[src/rtl/tone_arbiter.sv]
// Fixed-priority arbiter sharing one buzzer tone word between three sources, with hold-before-preempt.
// Define TONE_ARB_GAP_EN to insert a GAP_CYCLES silence gap between successive owners.
module tone_arbiter #(
    parameter int unsigned GAP_CYCLES = 100000,
    parameter int unsigned MIN_HOLD   = 5000000
) (
    input  logic        clk,
    input  logic        reset,
    input  logic [2:0]  req,
    input  logic [31:0] freq0,
    input  logic [31:0] freq1,
    input  logic [31:0] freq2,
    input  logic        flush,
    output logic [2:0]  gnt,
    output logic [31:0] frequency,
    output logic [1:0]  owner,
    output logic        busy,
    output logic        preempted
);

    localparam logic [1:0] OWNER_NONE = 2'd3;

    if (GAP_CYCLES == 0) begin : g_gap_cfg
        $error("tone_arbiter: GAP_CYCLES must be >= 1");
    end

`ifdef TONE_ARB_GAP_EN
    typedef enum logic [1:0] {S_IDLE, S_GRANT, S_GAP} state_t;
    localparam state_t S_LEAVE = S_GAP;
    localparam logic [31:0] GAP_LAST = 32'(GAP_CYCLES - 1);
    logic [31:0] r_gap_cnt;
    logic [31:0] w_gap_nxt;
`else
    typedef enum logic [0:0] {S_IDLE, S_GRANT} state_t;
    localparam state_t S_LEAVE = S_IDLE;
`endif

    state_t      r_state;
    state_t      w_state_nxt;
    logic [2:0]  r_gnt;
    logic [31:0] r_freq;
    logic [1:0]  r_owner;
    logic        r_pre;
    logic [31:0] r_hold_cnt;

    logic [1:0]  w_win_idx;
    logic [31:0] w_win_freq;
    logic        w_own_req;
    logic        w_higher;
    logic [31:0] w_own_freq;
    logic        w_hold_done;
    logic        w_release;
    logic        w_preempt;
    logic [2:0]  w_gnt_nxt;
    logic [31:0] w_freq_nxt;
    logic [1:0]  w_owner_nxt;
    logic        w_pre_nxt;
    logic [31:0] w_hold_nxt;

    // Lowest set index wins.
    always_comb begin
        w_win_idx  = OWNER_NONE;
        w_win_freq = '0;
        if (req[0]) begin
            w_win_idx  = 2'd0;
            w_win_freq = freq0;
        end else if (req[1]) begin
            w_win_idx  = 2'd1;
            w_win_freq = freq1;
        end else if (req[2]) begin
            w_win_idx  = 2'd2;
            w_win_freq = freq2;
        end
    end

    always_comb begin
        w_own_req  = 1'b0;
        w_own_freq = '0;
        w_higher   = 1'b0;
        case (r_owner)
            2'd0: begin
                w_own_req  = req[0];
                w_own_freq = freq0;
            end
            2'd1: begin
                w_own_req  = req[1];
                w_own_freq = freq1;
                w_higher   = req[0];
            end
            2'd2: begin
                w_own_req  = req[2];
                w_own_freq = freq2;
                w_higher   = |req[1:0];
            end
            default: ;
        endcase
    end

    assign w_hold_done = (r_hold_cnt >= 32'(MIN_HOLD));
    assign w_release   = !w_own_req;
    // Release takes precedence, so a preempt only counts while the owner still requests.
    assign w_preempt   = w_own_req && w_higher && w_hold_done;

    always_ff @(posedge clk or negedge reset) begin
        if (!reset) r_state <= S_IDLE;
        else        r_state <= w_state_nxt;
    end

    always_comb begin
        w_state_nxt = r_state;
        if (flush) begin
            w_state_nxt = S_IDLE;
        end else begin
            case (r_state)
                S_IDLE:  if (w_win_idx != OWNER_NONE) w_state_nxt = S_GRANT;
                S_GRANT: if (w_release || w_preempt) w_state_nxt = S_LEAVE;
`ifdef TONE_ARB_GAP_EN
                S_GAP:   if (r_gap_cnt == GAP_LAST) w_state_nxt = S_IDLE;
`endif
                default: w_state_nxt = S_IDLE;
            endcase
        end
    end

    always_comb begin
        w_gnt_nxt   = '0;
        w_freq_nxt  = '0;
        w_owner_nxt = OWNER_NONE;
        w_pre_nxt   = 1'b0;
        w_hold_nxt  = '0;
`ifdef TONE_ARB_GAP_EN
        w_gap_nxt   = '0;
`endif
        if (!flush) begin
            case (r_state)
                S_IDLE: begin
                    if (w_win_idx != OWNER_NONE) begin
                        w_gnt_nxt   = 3'b001 << w_win_idx;
                        w_owner_nxt = w_win_idx;
                        w_freq_nxt  = w_win_freq;
                    end
                end
                S_GRANT: begin
                    if (!w_release && !w_preempt) begin
                        w_gnt_nxt   = r_gnt;
                        w_owner_nxt = r_owner;
                        w_freq_nxt  = w_own_freq;
                        w_hold_nxt  = w_hold_done ? r_hold_cnt : r_hold_cnt + 32'd1;
                    end else begin
                        w_pre_nxt = w_preempt;
                    end
                end
`ifdef TONE_ARB_GAP_EN
                S_GAP: w_gap_nxt = r_gap_cnt + 32'd1;
`endif
                default: ;
            endcase
        end
    end

    always_ff @(posedge clk or negedge reset) begin
        if (!reset) begin
            r_gnt      <= '0;
            r_freq     <= '0;
            r_owner    <= OWNER_NONE;
            r_pre      <= 1'b0;
            r_hold_cnt <= '0;
`ifdef TONE_ARB_GAP_EN
            r_gap_cnt  <= '0;
`endif
        end else begin
            r_gnt      <= w_gnt_nxt;
            r_freq     <= w_freq_nxt;
            r_owner    <= w_owner_nxt;
            r_pre      <= w_pre_nxt;
            r_hold_cnt <= w_hold_nxt;
`ifdef TONE_ARB_GAP_EN
            r_gap_cnt  <= w_gap_nxt;
`endif
        end
    end

    assign gnt       = r_gnt;
    assign frequency = r_freq;
    assign owner     = r_owner;
    assign busy      = (r_state != S_IDLE);
    assign preempted = r_pre;

endmodule
[config.mk]
export PLATFORM = ihp-sg13g2
export DESIGN_NAME = tone_arbiter
export DESIGN_NICKNAME = d
export VERILOG_FILES = /design/src/rtl/tone_arbiter.sv
export SDC_FILE = /design/constraint.sdc
export NUM_CORES = 1
export LEC_CHECK = 0
export BUFFER_PORTS_ARGS = -buffer_cell sg13g2_buf_2
export CAP_MARGIN = 20
export CORE_MARGIN = 22
export CORE_UTILIZATION = 55
export CTS_CLUSTER_DIAMETER = 80
export DETAILED_ROUTE_END_ITERATION = 7
export GPL_ROUTABILITY_DRIVEN = 1
export GPL_TIMING_DRIVEN = 0
export MAX_ROUTING_LAYER = Metal4
export PLACE_DENSITY = 0.84
export SLEW_MARGIN = 20
export SYNTH_ARGS = -nofsm -noshare
export SYNTH_HDL_FRONTEND = slang
export SYNTH_SLANG_ARGS = --single-unit
[constraint.sdc]
create_clock -name clk -period 3.4 [get_ports clk]
set_clock_uncertainty 0.1 [all_clocks]
set_input_delay 0.17 -clock clk [delete_from_list [all_inputs] [get_ports clk]]
set_output_delay 0.17 -clock clk [all_outputs]
set_load 0.005 [all_outputs]
==> flow_summary.yaml, run 1 <==
routing:
  first_pass_iters: 5
  vias_per_cell: 6.96
  vias: 5322
  drt-metal2-wl_um: 11400
  wl_per_cell_um: 32.9
  ant_nets: 0
  routed_wl_um: 25100
  drc: 0
  dr_wl_metal3_um: 9960
  route.metal4.wl_um: 3790
  drt_iter0_markers: 536
die:
  coreArea_um2: 13900
  ios: 141
  dieArea_um2: 26600
  rows: 31
  die_w_um: 163
  die_h_um: 163
  start_util_pct: 56.0
  tap_cells: 0
setup_path:
  crit_slowest_cell: "dlygate4sd3_1"
  r2r_start: "owner[0]"
  critical-path-max-stage-delay_ns: 0.43
  crit_required_ns: 3.51
  r2r-end: "frequency[19]"
  start_kind: "flip-flop"
  crit_path_max_fanout: 8
  path_cells: "buf_2 -> buf_1 -> nor2_2 -> a22oi_1 -> nor3_1 -> nand2_2 -> buf_8 -> buf_8 -> buf_1 -> o21ai_1 -> dlygate4sd3_1"
  critPathKind: "flip-flop to flip-flop"
  r2r_slack_ns: 1.26
  rr_worst_depth: 11
  endpoint_kind: "flip-flop"
  arrival_ns: 2.26
sta:
  slew_headroom_pct: 88.6
  hold_viol_final: 0
  fin_crit_ns: 2.14
  period_share_pct: 63.0
  rsz0062_at_grt: "false"
  fin_ws_ns: 1.26
  setup_violations: 0
  fmax_mhz: 467
  max_slew.worst_pin.slew_ns: 0.285
  drv_fanout: 1
  hold_slack_ns: 0.0117
  setup-tns-final_ns: 0
  slew_violations: 0
clock_tree:
  clockBufferDepth: 2
  numClockSinks: 71
  clk_root_buffer_cell: "buf_4"
  ctsResizeCount: 0
  htreeDepth: 4
  postCtsSetupBuffers: 0
  clock_latency_ns: 0.34
  numCtsBuffers: 17
  cts_tree: "built"
  hold_buffers: 57
  clk_pin_slew_ns: 0.04
cells_and_area:
  final_cell_mix: "buf_2 (141), buf_1 (81), nand2_1 (75)"
  drive_above_1_share_pct: 24.1
  fill_cells: 517
  antenna_cells: 0
  mostFrequentLayoutCell: "buf_2"
  area_delta_synth_final_pct: 38.4
  nets: 860
min_path:
  worstHoldPathCells: 5
  min_from: "freq0[0]"
  hold_path_end: "frequency[0]"
  hold_class: "input port to flip-flop"
logic_synthesis:
  synth-seq-cells: 71
  syn_inst: 493
  synth_area_um2: 7810
  ys_types: 33
  synth_area_leaders: "dfrbpq_1 (45%), a22oi_1 (9.0%), o21ai_1 (8.6%)"
  synth_top_area_share_pct: 44.6
  syn_nets: 595
  synth_area_leader_cell: "dfrbpq_1"
  ys.flop_type: "dfrbpq_1"
  synth.avg_cell_area_um2: 15.8
  ys_warn_count: 1
  ys_seq_area_share_pct: 44.6
global_route:
  grt_max_degree: 17
  antenna_found_initial: 0
  grt_pass1_vias: 5079
  grtUsageTotal_pct: 17.7
  grt_overflow: 0
  grt_pass1_wl_um: 37200
place:
  hpwl_um: 16600
  port_buffers: 138
  place_ws_ns: 1.68
  gp_congestion: 0.774
status:
  status: "complete, but fails checks"
  violations: "fanout limit"
pwr:
  cellLeakagePower_nw: 297
  vdd_drop_max_mv: 6.03
  power.density_nw_per_um2: 195
run:
  cap_violations: 0
-- worst max-delay path by stage --
stage | startpoint | end | cells after the start
floorplan | r_hold_cnt[1] | r_hold_cnt[13] | 7
global placement | r_hold_cnt[23] | frequency[7] | 7
detailed placement | r_hold_cnt[24] | r_hold_cnt[13] | 8
CTS | r_hold_cnt[23] | frequency[26] | 9
global route | r_hold_cnt[23] | frequency[19] | 9
finish | owner[0] | frequency[19] | 11
-- layout make-up --
type | instances | area [um^2] | share of cell area (%)
flip-flops and latches | 71 | 3480 | 32.2
plain buffers | 45 | 474 | 4.39
repair buffers | 246 | 2550 | 23.6
inverters | 15 | 83.5 | 0.773
clock buffers | 17 | 392 | 3.63
clock inverters | 9 | 49.0 | 0.454
multi-input cells | 362 | 3770 | 34.9
-- where the power goes --
part | total (mW) | switching (mW) | internal (mW)
logic | 0.334 | 0.172 | 0.162
clock network | 0.603 | 0.240 | 0.362
registers | 1.17 | 0.00721 | 1.17
total | 2.11 | 0.419 | 1.69
-- synth_stat cells (2+ instances only) --
cell type and count:
a22oi_1 65, and2_1 11, and4_1 2, buf_1 30, buf_2 3, buf_4 6, buf_8 6, dfrbpq_1 71
inv_1 14, mux2_1 33, nand2_1 75, nand2b_1 2, nand3_1 6, nand4_1 4, nor2_1 31, nor2b_1 2
nor3_1 9, nor3_2 8, nor4_1 5, nor4_2 2, o21ai_1 74, or2_1 2, xnor2_1 22
-- cell families (layout without fill, tap and decap cells) --
group / Yosys count / in the layout / share of synthesized area (%)
multiplexers: 33 / 33 / 7.67
AND/OR/NAND/NOR: 165 / 165 / 18.4
buffers and inverters: 60 / 332 / 7.14
AO/OA/AOI/OAI: 142 / 142 / 18.1
XOR/XNOR: 22 / 22 / 4.09
flip-flops: 71 / 71 / 44.6
-- critical path: cells and delay by family (launching register included) --
kind / cells / cell delay [ns]
compound gates: 2 / 0.29
buf+inv: 6 / 1.00
simple gates: 3 / 0.46
flops: 1 / 0.17
-- layer usage --
metal	GRT usage [%]	vias to the layer above	share of wire, %
Metal5	-	-	0
Metal4	3.03	0	15
Metal3	17.3	566	40
Metal2	32.9	2416	45
Metal1	-	2340	-
-- sequential cells by signal, indices dropped and copies added, names as in the netlist --
| register | cells |
|---|---|
| frequency | 32 |
| r_hold_cnt | 32 |
| gnt | 3 |
| owner | 2 |
| busy | 1 |
| preempted | 1 |
-- metrics by stage --
| stage | area, um^2 | util (%) | power (mW) | instances |
|---|---|---|---|---|
| 6_report | 10800 | 77.4 | 2.11 | 765 |
| 5_1_grt | 10800 | 77.4 | 2.17 | 765 |
| 4_1_cts | 10800 | 77.4 | 2.08 | 765 |
| 3_5_place_dp | 9430 | 67.6 | 1.44 | 682 |
| 3_3_place_gp | 9060 | 64.9 | 1.42 | 631 |
| 2_1_floorplan | 7810 | - | 1.31 | 493 |
Note: power is estimated with default switching activity, not from simulation.
==> run 2, diff against run 1 <==
- CORE_UTILIZATION: 55 -> 53
- PLACE_DENSITY: 0.84 -> 0.82
- clock period: 3.4 -> 2.23 ns (I/O delays scaled with it)
==> flow_summary.yaml, run 2 (synthesis gave the netlist of run 1 again) <==
status:
  status: "complete, but fails checks"
  violations: "fanout limit"
cells_and_area:
  mostFrequentLayoutCell: "buf_2"
  fill_cells: 529
  design_area_um2: 11000
  nets: 876
  area_delta_synth_final_pct: 41.3
  drive_above_1_share_pct: 23.7
  antenna_cells: 0
  final_cell_mix: "buf_2 (142), buf_1 (84), nand2_1 (75)"
clock_tree:
  clk_root_buffer_cell: "buf_4"
  clockBufferDepth: 2
  numClockSinks: 71
  cts_tree: "built"
  clk_pin_slew_ns: 0.03
  numCtsBuffers: 17
  clock_latency_ns: 0.33
  ctsResizeCount: 0
  htreeDepth: 4
sta:
  rsz0062_at_grt: "false"
  slew_violations: 0
  drv_fanout: 1
  setup_violations: 0
  fin_crit_ns: 2.18
  setup-tns-final_ns: 0
  slew_headroom_pct: 89.0
  fmax_mhz: 459
  period_share_pct: 97.6
  max_slew.worst_pin.slew_ns: 0.276
  hold_viol_final: 0
routing:
  routed_wl_um: 24300
  vias_per_cell: 6.66
  wl_per_cell_um: 31.1
  drc: 0
  first_pass_iters: 5
  ant_nets: 0
  vias: 5202
  drt_iter0_markers: 469
die:
  die_w_um: 165
  rows: 31
  tap_cells: 0
  ios: 141
  dieArea_um2: 27300
  start_util_pct: 55.1
  coreArea_um2: 14200
  die_h_um: 165
global_route:
  grt_pass1_wl_um: 36700
  grtUsageTotal_pct: 17.0
  antenna_found_initial: 0
  grt_overflow: 0
  grt_pass1_vias: 5025
  grt_max_degree: 17
setup_path:
  crit_path_max_fanout: 8
  r2r-end: "frequency[14]"
  endpoint_kind: "flip-flop"
  crit_slowest_cell: "dlygate4sd3_1"
  crit_required_ns: 2.34
  rr_worst_depth: 9
  path_cells: "buf_2 -> buf_1 -> nor2_2 -> buf_1 -> buf_1 -> a22oi_1 -> dlygate4sd3_1 -> o21ai_1 -> dlygate4sd3_1"
  critical-path-max-stage-delay_ns: 0.42
  start_kind: "flip-flop"
  arrival_ns: 2.29
  r2r_start: "owner[0]"
  r2r_slack_ns: 0.05
  crit_top_cell: "buf_1"
  critPathKind: "flip-flop to flip-flop"
place:
  hpwl_um: 16900
  post_dp_cell_area_um2: 9430
  port_buffers: 138
  gp_congestion: 0.775
pwr:
  power.density_nw_per_um2: 293
  cellLeakagePower_nw: 298
  vdd_drop_max_mv: 5.49
  finalPower_mw: 3.23
min_path:
  hold_class: "input port to asynchronous set/reset pin"
run:
  cap_violations: 0
## run 2: cell types whose count changed in the layout (fill, tap and decap cells not counted)
cell and change:
dlygate4sd3_1 +12, buf_1 +3, buf_2 +1
## run 2: metrics by stage
step / hold slack [ns] / instances / setup WS, ns / utilization [%]
floorplan: 0.109 / 493 / 0.888 / -
global placement: 0.164 / 631 / 0.763 / 63.9
detailed placement: 0.166 / 683 / 0.521 / 66.6
CTS: 0.00639 / 778 / 0.201 / 77.6
global route: 0.00292 / 781 / 0.0108 / 77.8
finish: 0.0235 / 781 / 0.0530 / 77.8
## run 2: power breakdown
part	switching [mW]	internal [mW]
registers	0.00995	1.78
logic	0.252	0.265
clock network	0.370	0.552
## run 2: what timing repair did
item	in CTS	in global routing
endpoints found under the hold margin	35	0
hold buffers	69	0
setup endpoints to repair	0	2
setup buffers	0	3
## run 2: how the worst max path moves through the flow
stage | start | end | slack [ns] | depth (start not counted)
floorplan | r_hold_cnt[1] | r_hold_cnt[13] | 0.89 | 7
global placement | r_hold_cnt[23] | frequency[7] | 0.76 | 7
detailed placement | r_hold_cnt[23] | r_hold_cnt[13] | 0.52 | 8
CTS | owner[0] | frequency[11] | 0.20 | 9
global route | owner[0] | frequency[14] | 0.01 | 9
finish | owner[0] | frequency[14] | 0.05 | 9
## run 2: area by class of cell
cell class	count	area, um^2	share of cell area, %
timing repair buffer	262	2780	25.2
multi-input combinational	362	3770	34.2
sequential	71	3480	31.5
inverter	15	83.5	0.757
buffer	45	474	4.29
clock buffer	17	392	3.55
clock inverter	9	49.0	0.444
## run 2: worst max-delay path, delay by kind of cell, from the launching register on
family | cells | cell delay (ns)
compound gates | 2 | 0.23
buf+inv | 6 | 1.39
flops | 1 | 0.17
simple gates | 1 | 0.17
## run 2: per-layer routing
| layer | GRT usage (%) | vias to the layer above | routed length (um) |
|---|---|---|---|
| Metal1 | - | 2369 | - |
| Metal2 | 32.7 | 2366 | 11800 |
| Metal3 | 17.2 | 467 | 9740 |
| Metal4 | 1.26 | 0 | 2730 |
| Metal5 | - | - | 0 |
==> run 3, diff against run 2 <==
- PLACE_DENSITY: 0.82 -> 0.91
- RECOVER_POWER: not set -> 100
==> flow_summary.yaml, run 3 (synthesis gave the netlist of run 1 again) <==
setup_path:
  r2r_start: "owner[0]"
  critPathKind: "input port to flip-flop"
  endpoint_kind: "flip-flop"
  path_cells: "dlygate4sd3_1 -> buf_2 -> nor2b_1 -> buf_2 -> buf_1 -> buf_2 -> a22oi_1 -> o21ai_1 -> dlygate4sd3_1 -> nand2_1 -> o21ai_1 -> dlygate4sd3_1"
  crit_path_max_fanout: 8
  rr_worst_depth: 10
  crit_start: "req[2]"
  start_kind: "input port"
  crit_required_ns: 2.35
  cp.depth: 12
  r2r-end: "frequency[25]"
  crit_buf_inv: 7
  worst_path_dominant_cell_family: "buffers and inverters"
  critical-path-max-stage-delay_ns: 0.40
  crit_slowest_cell: "dlygate4sd3_1"
  arrival_ns: 2.37
  r2r_slack_ns: 0.08
min_path:
  worstHoldPathCells: 5
  hold_path_end: "frequency[0]"
  min_from: "freq0[0]"
  hold_class: "input port to flip-flop"
global_route:
  grt_overflow: 0
  grt_pass1_wl_um: 42600
  grt_max_degree: 17
  grt_pass1_vias: 5619
  antenna_found_initial: 0
  grtUsageTotal_pct: 20.0
cells_and_area:
  final_cell_mix: "buf_1 (125), buf_2 (107), nand2_1 (75)"
  mostFrequentLayoutCell: "buf_1"
  fill_cells: 487
  area_delta_synth_final_pct: 39.8
  antenna_cells: 0
  nets: 881
  design_area_um2: 10900
  drive_above_1_share_pct: 17.4
routing:
  vias_per_cell: 7.74
  routed_wl_um: 31600
  dr_wl_metal3_um: 12400
  drt_iter0_markers: 873
  ant_nets: 0
  first_pass_iters: 5
  drt-metal2-wl_um: 12600
  drc: 0
  vias: 6085
  wl_per_cell_um: 40.2
  route.metal4.wl_um: 6640
die:
  coreArea_um2: 14200
  tap_cells: 0
  start_util_pct: 55.1
  ios: 141
  rows: 31
  dieArea_um2: 27300
  die_h_um: 165
  die_w_um: 165
run:
  cap_violations: 0
sta:
  fin_crit_ns: 2.25
  drv_fanout: 1
  setup-tns-final_ns: -0.0168
  slew_headroom_pct: 88.0
  hold_viol_final: 0
  hold_slack_ns: 0.105
  slew_violations: 0
  fin_ws_ns: -0.0168
  period_share_pct: 101
  fmax_mhz: 445
  rsz0062_at_grt: "false"
  max_slew.worst_pin.slew_ns: 0.302
  setup_violations: 1
clock_tree:
  htreeDepth: 4
  numCtsBuffers: 17
  clk_pin_slew_ns: 0.04
  clock_latency_ns: 0.34
  clk_root_buffer_cell: "buf_4"
  clockBufferDepth: 2
  numClockSinks: 71
  cts_tree: "built"
status:
  violations: "fanout limit, setup timing"
  status: "complete, but fails checks"
place:
  hpwl_um: 17000
  port_buffers: 138
  gp_congestion: 0.786
  post_dp_cell_area_um2: 9420
pwr:
  vdd_drop_max_mv: 6.72
  cellLeakagePower_nw: 315
  power.density_nw_per_um2: 303
run 3: cell count changes in the layout (fill, tap and decap cells not counted), sizes merged:
cell         previous run  this run
dlygate4sd3            69        73
buf                   255       256
run 3: routing by layer:
layer	track usage, %	vias up	part of all wire, %
Metal5	-	-	0
Metal4	4.24	0	21
Metal3	19.8	951	39
Metal2	36.0	2748	40
Metal1	-	2386	-
run 3: worst max-delay path by stage:
stage | to | slack, ns
final | frequency[6] | -0.02
after global routing | frequency[14] | 0.009
after CTS | frequency[6] | 0.15
after detailed placement | r_hold_cnt[13] | 0.53
after global placement | frequency[1] | 0.72
after floorplan | r_hold_cnt[13] | 0.89
run 3: through the flow:
step | cells | total power, mW | util [%] | setup slack (ns)
2_1_floorplan | 493 | 2.00 | - | 0.888
3_3_place_gp | 631 | 2.16 | 63.9 | 0.717
3_5_place_dp | 681 | 2.20 | 66.5 | 0.526
4_1_cts | 780 | 3.20 | 78.0 | 0.154
5_1_grt | 786 | 3.38 | 77.0 | 0.00946
6_report | 786 | 3.31 | 77.0 | -0.0168
run 3: worst min-delay path, stage by stage:
cell and delay, ns:
buf_2 0.06, nand2_1 0.05, o21ai_1 0.08, nand2_1 0.06, o21ai_1 0.11
run 3: layout make-up:
| type | count | area [um^2] | share of cell area, % |
|---|---|---|---|
| Buffer | 45 | 417 | 3.82 |
| Clock buffer | 17 | 392 | 3.59 |
| Clock inverter | 9 | 49.0 | 0.449 |
| Inverter | 15 | 83.5 | 0.765 |
| Multi-Input combinational cell | 362 | 3710 | 33.9 |
| Sequential cell | 71 | 3480 | 31.9 |
| Timing Repair Buffer | 267 | 2790 | 25.6 |
run 3: what timing repair did:
item                                    CTS  global route
resized for setup                         0             6
setup buffers                             0             5
hold buffers                             73             0
endpoints found under the hold margin    35             0
endpoints found under the setup margin    0            25
run 3: power breakdown:
group | switching (mW) | internal, mW | total [mW]
Sequential | 0.0126 | 1.78 | 1.79
Combinational | 0.308 | 0.265 | 0.573
Clock | 0.393 | 0.553 | 0.946
